--- src/rtl/uibi_arb_pkg.sv ---
// Shared types and constants for the UIBI interconnect arbiter.
// Imported by the arbiter top and its round-robin picker.
package uibi_arb_pkg;

  typedef enum logic [1:0] {
    IDLE = 2'b00,
    BUSY = 2'b01,
    TOUT = 2'b10,
    ERR  = 2'b11
  } arb_state_e;

  localparam int unsigned ERR_DATA = 32'd0;

  localparam logic [2:0] BUS_FULL = 3'b111;
  localparam logic [2:0] BUS_HALF = 3'b011;
  localparam logic [2:0] BUS_QUAR = 3'b001;
  localparam logic [2:0] BUS_NULL = 3'b000;

  // Index width for an n-entry array; never zero so single-entry arrays stay legal.
  function automatic int idx_width(input int n);
    return (n > 1) ? $clog2(n) : 1;
  endfunction

endpackage

--- src/rtl/uibi_rr_picker.sv ---
// Round-robin picker: first requester after last_grant, wrapping modulo N.
// Purely combinational so any multi-master arbiter can reuse it.
module uibi_rr_picker
  import uibi_arb_pkg::*;
#(
  parameter int N  = 2,
  parameter int IW = idx_width(N)
) (
  input  logic [N-1:0]  req,
  input  logic [IW-1:0] last_grant,
  output logic [IW-1:0] grant,
  output logic          valid
);

  logic [IW:0]   sum_s;
  logic [IW-1:0] idx_s;

  // Scan farthest-first so the closest requester after last_grant overwrites the rest.
  always_comb begin
    grant = '0;
    valid = |req;
    sum_s = '0;
    idx_s = '0;
    for (int i = N; i >= 1; i--) begin
      sum_s = {1'b0, last_grant} + (IW + 1)'(i);
      sum_s = (sum_s >= (IW + 1)'(N)) ? (sum_s - (IW + 1)'(N)) : sum_s;
      idx_s = IW'(sum_s);
      grant = req[idx_s] ? idx_s : grant;
    end
  end

endmodule

--- src/rtl/uibi_arbiter.sv ---
// UIBI interconnect: round-robin master arbitration, bus_num slave decode,
// error response for unknown slaves and a watchdog for slaves that never answer.
module uibi_arbiter
  import uibi_arb_pkg::*;
#(
  parameter int XLEN        = 32,
  parameter int SLAVE_WIDTH = 4,
  parameter int N_MASTERS   = 2,
  parameter int N_SLAVES    = 4,
  parameter int TIMEOUT     = 255
) (
  input  logic                                         clk,
  input  logic                                         rst_n,
  input  logic [N_MASTERS-1:0][XLEN-1:0]               master_dat_i,
  output logic [N_MASTERS-1:0][XLEN-1:0]               master_dat_o,
  input  logic [N_MASTERS-1:0][XLEN-SLAVE_WIDTH-1:0]   master_addr,
  input  logic [N_MASTERS-1:0][SLAVE_WIDTH-1:0]        master_num,
  input  logic [N_MASTERS-1:0]                         master_req,
  input  logic [N_MASTERS-1:0]                         master_wen,
  input  logic [N_MASTERS-1:0][2:0]                    master_mode,
  output logic [N_MASTERS-1:0]                         master_ready,
  output logic [N_SLAVES-1:0][XLEN-1:0]                slave_dat_o,
  input  logic [N_SLAVES-1:0][XLEN-1:0]                slave_dat_i,
  output logic [N_SLAVES-1:0][XLEN-SLAVE_WIDTH-1:0]    slave_addr,
  output logic [N_SLAVES-1:0]                          slave_req,
  output logic [N_SLAVES-1:0]                          slave_wen,
  output logic [N_SLAVES-1:0][2:0]                     slave_mode,
  input  logic [N_SLAVES-1:0]                          slave_ready,
  output logic                                         err_o
);

  localparam int MIW = idx_width(N_MASTERS);
  localparam int SIW = idx_width(N_SLAVES);
  localparam int CW  = $clog2(TIMEOUT + 1);

  arb_state_e     state_r, state_nxt_s;
  logic [MIW-1:0] grant_r, grant_nxt_s;
  logic [MIW-1:0] last_grant_r, last_grant_nxt_s;
  logic [SIW-1:0] num_r, num_nxt_s;
  logic [CW-1:0]  cnt_r, cnt_nxt_s;
  logic [MIW-1:0] pick_s;
  logic           pick_valid_s;
  logic           num_ok_s;

  uibi_rr_picker #(.N(N_MASTERS), .IW(MIW)) u_picker (
    .req        (master_req),
    .last_grant (last_grant_r),
    .grant      (pick_s),
    .valid      (pick_valid_s)
  );

  assign num_ok_s = (int'(master_num[pick_s]) < N_SLAVES);

  // Transaction state registers; an async reset abandons any transfer in flight.
  always_ff @(posedge clk or negedge rst_n) begin
    if (!rst_n) begin
      state_r      <= IDLE;
      grant_r      <= '0;
      last_grant_r <= MIW'(N_MASTERS - 1);
      num_r        <= '0;
      cnt_r        <= '0;
    end else begin
      state_r      <= state_nxt_s;
      grant_r      <= grant_nxt_s;
      last_grant_r <= last_grant_nxt_s;
      num_r        <= num_nxt_s;
      cnt_r        <= cnt_nxt_s;
    end
  end

  // Next-state: grant in IDLE, wait for the selected slave or the watchdog in BUSY.
  always_comb begin
    state_nxt_s      = state_r;
    grant_nxt_s      = grant_r;
    last_grant_nxt_s = last_grant_r;
    num_nxt_s        = num_r;
    cnt_nxt_s        = cnt_r;
    case (state_r)
      IDLE: begin
        if (pick_valid_s) begin
          grant_nxt_s      = pick_s;
          last_grant_nxt_s = pick_s;
          num_nxt_s        = SIW'(master_num[pick_s]);
          cnt_nxt_s        = '0;
          state_nxt_s      = num_ok_s ? BUSY : ERR;
        end else begin
          state_nxt_s = IDLE;
        end
      end
      BUSY: begin
        // A ready arriving on the last allowed cycle still completes normally.
        if (slave_ready[num_r]) begin
          state_nxt_s = IDLE;
        end else if (cnt_r == CW'(TIMEOUT - 1)) begin
          state_nxt_s = TOUT;
        end else begin
          cnt_nxt_s = cnt_r + CW'(1);
        end
      end
      TOUT:    state_nxt_s = IDLE;
      ERR:     state_nxt_s = IDLE;
      default: state_nxt_s = IDLE;
    endcase
  end

  // Bus routing: granted master broadcast to slaves, selected slave returned to it.
  always_comb begin
    slave_req    = '0;
    slave_addr   = '0;
    slave_dat_o  = '0;
    slave_wen    = '0;
    slave_mode   = '0;
    master_ready = '0;
    master_dat_o = '0;
    err_o        = 1'b0;
    case (state_r)
      BUSY: begin
        for (int s = 0; s < N_SLAVES; s++) begin
          slave_addr[s]  = master_addr[grant_r];
          slave_dat_o[s] = master_dat_i[grant_r];
          slave_wen[s]   = master_wen[grant_r];
          slave_mode[s]  = master_mode[grant_r];
        end
        slave_req[num_r]      = 1'b1;
        master_dat_o[grant_r] = slave_dat_i[num_r];
        master_ready[grant_r] = slave_ready[num_r];
      end
      TOUT, ERR: begin
        master_ready[grant_r] = 1'b1;
        master_dat_o[grant_r] = XLEN'(ERR_DATA);
        err_o                 = 1'b1;
      end
      default: begin
        err_o = 1'b0;
      end
    endcase
  end

endmodule

--- config.mk ---
export PLATFORM = ihp-sg13g2
export DESIGN_NAME = uibi_arbiter
export DESIGN_NICKNAME = d
export VERILOG_FILES = /design/src/rtl/uibi_arb_pkg.sv /design/src/rtl/uibi_rr_picker.sv /design/src/rtl/uibi_arbiter.sv
export SDC_FILE = /design/constraint.sdc
export NUM_CORES = 1
export LEC_CHECK = 0
export BUFFER_PORTS_ARGS = -buffer_cell sg13g2_buf_2
export CAP_MARGIN = 20
export CORE_AREA = 18 18 190 193
export CTS_CLUSTER_DIAMETER = 40
export CTS_CLUSTER_SIZE = 8
export DETAILED_ROUTE_END_ITERATION = 6
export DIE_AREA = 0 0 208 211
export PLACE_DENSITY = 0.55
export SLEW_MARGIN = 20
export SYNTH_ARGS = -nofsm -noshare
export SYNTH_HDL_FRONTEND = slang
export SYNTH_SLANG_ARGS = --single-unit
--- constraint.sdc ---
create_clock -name clk -period 3.6 [get_ports clk]
set_clock_uncertainty 0.2 [all_clocks]
set_input_delay 0.36 -clock clk [delete_from_list [all_inputs] [get_ports clk]]
set_output_delay 0.36 -clock clk [all_outputs]
set_load 0.1 [all_outputs]
==> impl_metrics.ini, run 1 <==
[status]
status = completed

[placed_design]
dp_slack_ns = 1.46
placed_cell_area_um2 = 10800
port-buffer-count = 598
gp_congestion = 0.671
dp.cells = 1044
dp_hpwl_um = 30900

[grt]
grt_pass1_vias = 5556
grt_max_degree = 9
grt_use_total_pct = 9.32
antenna_found_initial = 0
grt_pass1_wl_um = 45800
overflow = 0

[setup_path]
path_class = reg2out
path_cells = nand2b_1, buf_1, buf_1, buf_1, buf_1, a21oi_1, buf_2
worst-path-stages = 7
required_ns = 3.04
critPathBufInv = 5
cpPeakStageDelay_ns = 0.29
cpMaxStageDelayCell = buf_2
cp_top_family = buffers and inverters
crit_fanout = 8
reg2regPathDepth = 5
cp-end-kind = primary output
arrival_ns = 1.69
start_kind = flip-flop
crit_top_cell = buf_1

[logic_synthesis]
yosysTopAreaCell = buf_1
ys_seq_area_share_pct = 10.1
synth_nets = 901
ys_seq_elements = 14
synth_area_um2 = 6780
synthDominantCellAreaShare_pct = 24.0
yosys_warnings = 1
synth.distinct_cells = 31
synth_area_leaders = buf_1 24%, mux4_1 19%, dfrbpq_1 10%
syn_avg_cell_area_um2 = 10.8
synth_cells = 629

[timing]
timing.final.crit_share_pct = 62.4
tightest_slew_ns = 0.384
setup_ws_ns = 1.35
relSlewSlack_pct = 84.7
drv_slew = 0
setup_tns_ns = 0
drv_fanout = 0
whs_ns = 0.107
max_freq_mhz = 445
rsz0062_at_grt = false
setup_viol = 0
min_period_ns = 2.25
hold_viol_final = 0

[clock_tree]
cts_setup_buffers = 0
cts_hold_buf = 0
cts_made_buffers = 3
cts_buffer_depth = 2
clk_pin_slew_ns = 0.03
cts_root_buffer = buf_8
clock-sinks = 14
cts_tree = done
clk_latency_ns = 0.13
htreeDepth = 1
cts.repair.resized = 0

[detailed_routing]
viasPerCell = 4.94
drtIter0Drc = 217
drt_first_pass_iters = 4
wl_per_cell_um = 32.3
drc = 0
route.vias.total = 5171
drtAntennaViolNets = 0
routed_wl_um = 33800

[final_layout]
final_cells = 1047
final_core_util_pct = 36.5
drive_gt1_share_pct = 57.9
final_area_um2 = 10900
areaGrowthSynthToFinish_pct = 60.5
finalNetCount = 1321
diodes = 0
fill_cells = 2029

[floorplan]
die_w_um = 208
placementRows = 46
n_tap_cell = 0
start_util_pct = 22.7
fp.dieH_um = 211
io_pins = 599
die_area_um2 = 43900
core_um2 = 29800

[power_and_ir_drop]
pwr-share-clk_pct = 1.4
p_per_area_nw_per_um2 = 652
p_total_mw = 7.09
power_leakage_nw = 1250
ir_drop_v = 0.00565
swShare_pct = 75.3
pwr-share-comb_pct = 93.7
p_switching_mw = 5.34
internal_power_mw = 1.75
seq_power_share_pct = 4.9

[hold_path]
hold_depth = 2
hold_class = reg2reg

[flow_run]
maxCapViolCount = 0
[worst paths after layout]
check	startpoint	endpoint	slack (ns)
min in group asynchronous	rst_n	num_r[0]	0.28
min reg2reg	last_grant_r	last_grant_r	0.11
max in group asynchronous	rst_n	cnt_r[6]	2.61
max reg2reg	num_r[1]	cnt_r[7]	1.85
min	last_grant_r	last_grant_r	0.11
max	state_r[1]	slave_dat_o[93]	1.35
[state kept, by name, indices dropped and copies added, names as in the netlist]
signal / count
grant_r: 1
cnt_r: 8
last_grant_r: 1
state_r: 2
num_r: 2
[kinds of logic after synthesis]
group           share of synthesized area, %
compound gates                          12.1
buf+inv                                 27.0
flops                                   10.1
mux                                     18.5
simple gates                            32.1
[layout make-up]
| class | count | area (um2) | area share, % |
|---|---|---|---|
| flip-flops and latches | 14 | 686 | 6.30 |
| clock buffers | 3 | 70.8 | 0.650 |
| multi-input cells | 369 | 4260 | 39.2 |
| inverters | 11 | 59.9 | 0.550 |
| repair buffers | 650 | 5800 | 53.3 |
[per-layer routing]
metal / GRT usage [%] / vias to the layer above / wire, um
Metal5: 0 / - / 0
Metal2: 21.6 / 2347 / 16600
Metal4: 0.159 / 0 / 574
Metal3: 16.0 / 58 / 16600
Metal1: - / 2766 / -
[synth_stat cells]
| cell type | n |
|---|---|
| buf_2 | 8 |
| or2_1 | 3 |
| nor2b_2 | 1 |
| buf_16 | 1 |
| a22oi_1 | 6 |
| and3_1 | 3 |
| a221oi_1 | 2 |
| nor4_1 | 3 |
| nand4_1 | 4 |
| nor2_2 | 1 |
| nor3_1 | 6 |
| nor3_2 | 1 |
| or3_1 | 4 |
| or4_1 | 1 |
| nand2b_2 | 1 |
| dfrbpq_1 | 14 |
| a21oi_2 | 1 |
| buf_4 | 2 |
| nand3_1 | 6 |
| inv_1 | 11 |
| nand2b_1 | 67 |
| nand2_1 | 74 |
| nor2_1 | 7 |
| a21o_1 | 2 |
| a21oi_1 | 70 |
| and4_1 | 1 |
| buf_1 | 224 |
| mux4_1 | 33 |
| nor2b_1 | 33 |
| o21ai_1 | 6 |
| and2_1 | 33 |
[power by group through the flow]
stage          Sequential [mW]  Clock (mW)  Combinational [mW]
6_report                 0.347      0.0984                6.64
5_1_grt                  0.358       0.104                6.85
4_1_cts                  0.349      0.0987                6.66
3_5_place_dp             0.351           0                6.65
3_3_place_gp             0.349           0                6.66
2_1_floorplan            0.328           0                5.71
[placed cells by master, fill, tap and decap left out, drive strengths merged, types with 3 or more instances in the layout]
master and n:
and2 33, nor3 7, a22oi 6, dfrbpq 14
buf 653, mux4 33, nand2b 68, nor2 8
nor4 3, nand4 4, nand2 74, or2 3
or3 4, nand3 6, nor2b 34, a21oi 71
o21ai 6, inv 11, and3 3
[tightest hold or removal path, cell delays in order (launching register included)]
cell and delay, ns:
dfrbpq_1 0.19, a21oi_1 0.05, nor2b_1 0.03
(Power assumes the default switching activity.)
==> inputs of run 2 (changes only) <==
Settings changed: PLACE_DENSITY 0.55 to 0.57.
Clock period 3.6 ns to 1.91 ns, I/O delays scaled along.
==> run 2 against run 1 <==
  * Global-route usage increased by 2.1 points
  * Combinational power rose to 2.7 times the previous value
  * Final cell count increased by 2.2%
  * Setup slack worse by 1.2 ns
  * Register-to-register slack worse by 1.4 ns
  * Highest routed layer unchanged
  * First-iteration DRC count grew 25%
  * Critical path type unchanged
  * Sequential power increased by 84%
  * Flip-flop and latch count is the same
==> impl_metrics.ini, run 2 (same netlist as run 1, synthesis figures left out) <==
[timing]
tightest_slew_ns = 0.365
hold_viol_final = 0
relSlewSlack_pct = 85.4
setup_viol = 0
max_freq_mhz = 571
drv_slew = 0
drv_fanout = 0
rsz0062_at_grt = false
timing.final.crit_share_pct = 91.7
min_period_ns = 1.75

[grt]
grt_pass1_wl_um = 53800
antenna_found_initial = 0
overflow = 0
grt_max_degree = 9
grt_use_total_pct = 11.4
grt_pass1_vias = 5751

[placed_design]
port-buffer-count = 598
placed_cell_area_um2 = 17500
gp_congestion = 0.656
dp.cells = 1065
dp_hpwl_um = 37100

[final_layout]
final_area_um2 = 17600
top_register = cnt_r
areaGrowthSynthToFinish_pct = 159
finalNetCount = 1343
final_cell_mix = 439 x buf_2, 160 x buf_16, 74 x nand2_1
final_common_cell = buf_2
drive_gt1_share_pct = 65.3
reg.largest.list = cnt_r: 8 flops, num_r: 2 flops, state_r: 2 flops
diodes = 0
final_cells = 1070
final_core_util_pct = 59.0
largest_reg_flops = 8

[floorplan]
io_pins = 599
placementRows = 46
die_area_um2 = 43900
start_util_pct = 22.7
n_tap_cell = 0
fp.dieH_um = 211
die_w_um = 208
core_um2 = 29800

[clock_tree]
cts_buffer_depth = 2
clk_latency_ns = 0.13
htreeDepth = 1
cts_made_buffers = 3
cts_tree = done
cts_root_buffer = buf_8
clk_pin_slew_ns = 0.03
cts_hold_buf = 0
clock-sinks = 14

[detailed_routing]
drt_first_pass_iters = 4
drc = 0
drtIter0Drc = 271
route.vias.total = 5581
routed_wl_um = 40300
wl_per_cell_um = 37.7
viasPerCell = 5.22
drtAntennaViolNets = 0

[setup_path]
path_class = reg2out
crit_fanout = 8
start_kind = flip-flop
required_ns = 1.52
arrival_ns = 1.36
cp-end-kind = primary output
reg2regPathDepth = 4

[power_and_ir_drop]
ir_drop_v = 0.0407
p_per_area_nw_per_um2 = 1050
power_leakage_nw = 1080

[status]
status = completed

[hold_path]
hold_depth = 3
hold_class = in2reg

[flow_run]
maxCapViolCount = 0
## run 2: changes by cell type in the layout (fill, tap and decap cells not counted), sizes merged
cell  previous run  this run
buf            653       676
## run 2: where the power goes
part	total [mW]	switching (mW)	internal (mW)
combinational	17.7	11.0	6.69
sequential	0.637	0.0837	0.553
clock	0.192	0.0698	0.122
## run 2: final timing paths
kind                                     from                to  slack, ns
worst max-delay path               state_r[0]  master_dat_o[38]       0.16
worst min-delay path            master_num[4]          num_r[0]       0.07
worst max register to register       num_r[0]          cnt_r[7]       0.41
worst min register to register   last_grant_r      last_grant_r       0.11
max in group asynchronous               rst_n          cnt_r[6]       1.13
min in group asynchronous               rst_n          num_r[1]       0.11
## run 2: critical path: stages, from the launching register on
cell      delay (ns)
dfrbpq_1        0.23
nor2b_2         0.22
nand2_1         0.10
buf_1           0.14
buf_1           0.17
nor2b_1         0.12
buf_2           0.25
## run 2: repair_timing
action                     in CTS  in global routing
cloned                          0                  0
setup buffers                   0                  1
setup endpoints to repair      23                 94
resized for setup               1                  1
## run 2: cell type report
cell class                      instances  area, um2
Clock buffer                            4       78.0
Fill cell                            1505      12200
Inverter                               11       59.9
Multi-Input combinational cell        369       4620
Sequential cell                        14        688
Timing Repair Buffer                  672      12100
## run 2: metrics by stage
step / power [mW] / TNS, ns / hold WS [ns] / setup WS, ns
final: 18.5 / 0 / 0.0664 / 0.159
after global routing: 19.0 / 0 / 0.0751 / 0.00533
after CTS: 18.6 / 0 / 0.0627 / 0.0346
after detailed placement: 18.3 / 0 / 0.104 / 0.148
after global placement: 18.3 / 0 / 0.0930 / 0.198
after floorplan: 12.0 / -7.62 / 0.0795 / -0.178
## run 2: routing by layer
| layer | wire length (um) | vias up | GRT usage, % |
|---|---|---|---|
| Metal5 | 0 | - | 0 |
| Metal1 | - | 2810 | - |
| Metal3 | 19300 | 136 | 19.4 |
| Metal4 | 791 | 0 | 0.238 |
| Metal2 | 20200 | 2635 | 26.4 |
==> inputs of run 3 (changes only) <==
Settings changed: PLACE_DENSITY 0.57 to 0.72.
==> run 3 against run 2 <==
  * Via count grew 7.8%
  * Combinational power grew 8%
  * Non-clock buffer count is the same
  * Clock-buffer cell count stayed put
  * Core utilization is 6.8 points higher
  * Final cell count did not move
  * Design area is 11% higher
  * Sequential power increased by 3.8%
  * Global-route usage up 1.0 points
  * Power up 7.7%
  * Sequential share of layout area shrank 0.40 points
  * Clock power barely moved
==> impl_metrics.ini, run 3 (same netlist as run 1, synthesis figures left out) <==
[status]
status = completed

[placed_design]
gp_congestion = 0.649
placed_cell_area_um2 = 19500
dp_hpwl_um = 40500
port-buffer-count = 598

[floorplan]
fp.dieH_um = 211
n_tap_cell = 0
placementRows = 46
core_um2 = 29800
die_area_um2 = 43900
io_pins = 599
start_util_pct = 22.7
die_w_um = 208

[hold_path]
hold_class = in2reg
min_from = master_num[4]
hold_depth = 3

[final_layout]
top_register = cnt_r
final_cell_mix = 399 x buf_2, 223 x buf_16, 74 x nand2_1
largest_reg_flops = 8
finalNetCount = 1343
drive_gt1_share_pct = 65.4
reg.largest.list = cnt_r: 8 flops, num_r: 2 flops, state_r: 2 flops
areaGrowthSynthToFinish_pct = 189
final_core_util_pct = 65.8
diodes = 0
final_common_cell = buf_2
final_area_um2 = 19600

[clock_tree]
cts_root_buffer = buf_8
clock-sinks = 14
cts_buffer_depth = 2
clk_latency_ns = 0.13
cts_made_buffers = 3
cts_hold_buf = 0
clk_pin_slew_ns = 0.03
cts_tree = done
cts_setup_buffers = 0
cts.repair.resized = 0
htreeDepth = 1

[timing]
relSlewSlack_pct = 85.3
setup_tns_ns = 0
tightest_slew_ns = 0.368
hold_viol_final = 0
min_period_ns = 1.81
drv_slew = 0
setup_viol = 0
whs_ns = 0.0637
rsz0062_at_grt = false
drv_fanout = 0
max_freq_mhz = 552
timing.final.crit_share_pct = 94.9

[detailed_routing]
drt_first_pass_iters = 4
wl_per_cell_um = 41.1
routed_wl_um = 44000
drtIter0Drc = 387
viasPerCell = 5.62
drtAntennaViolNets = 0
route.vias.total = 6016
wl_metal2_um = 23200
wl_metal4_um = 1820
metal3WireLength_um = 19000
drc = 0

[setup_path]
cpMaxStageDelayCell = dfrbpq_1
worst-path-stages = 5
r2r-start = num_r[1]
path_cells = buf_8, buf_2, mux4_1, nor2b_1, buf_16
path_class = reg2out
cp_top_family = buffers and inverters
critPathBufInv = 3
start_kind = flip-flop
required_ns = 1.52
arrival_ns = 1.42
crit_fanout = 8
cpPeakStageDelay_ns = 0.36
cp-end-kind = primary output
reg2regPathDepth = 4
cp-startpoint = num_r[1]

[grt]
grt_pass1_wl_um = 58300
grt_use_total_pct = 12.4
antenna_found_initial = 0
grt_pass1_vias = 5845
grt_max_degree = 9
overflow = 0

[power_and_ir_drop]
ir_drop_v = 0.0117
power_leakage_nw = 1050
p_per_area_nw_per_um2 = 1020

[flow_run]
maxCapViolCount = 0
==> run 3: final timing paths <==
kind,to,slack [ns]
worst min-delay path,num_r[0],0.06
min in group asynchronous,cnt_r[4],0.09
max in group asynchronous,last_grant_r,1.10
worst max-delay path,master_dat_o[46],0.1
worst max register to register,cnt_r[7],0.29
worst min register to register,last_grant_r,0.11
==> run 3: area by class of cell <==
cell class | count | area, um2
Fill cell | 1249 | 10200
Clock buffer | 4 | 78.0
Multi-Input combinational cell | 369 | 4610
Timing Repair Buffer | 672 | 14200
Sequential cell | 14 | 688
Inverter | 11 | 59.9
==> run 3: worst register-to-register path, stage by stage (launching register included) <==
cell	delay, ns
dfrbpq_1	0.36
mux4_1	0.29
nand2b_2	0.19
o21ai_1	0.32
a22oi_1	0.12
==> run 3: report_power, final <==
part	total (mW)	switching, mW	internal [mW]
Clock	0.194	0.0716	0.122
Sequential	0.661	0.108	0.553
Combinational	19.1	11.3	7.76
==> run 3: through the flow <==
step | worst slack (ns) | total power, mW | cells
floorplan | -0.178 | 12.0 | 629
global placement | 0.269 | 19.4 | 1066
detailed placement | 0.193 | 19.7 | 1066
CTS | 0.0365 | 19.9 | 1070
global route | 0.00611 | 20.4 | 1070
finish | 0.0972 | 19.9 | 1070
==> run 3: routing by layer <==
metal / global-route usage [%] / share of wire (%) / vias to the layer above
Metal4: 0.595 / 4.1 / 2
Metal5: 0 / 0.018 / -
Metal2: 31.7 / 53 / 2949
Metal3: 18.6 / 43 / 255
Metal1: - / - / 2810
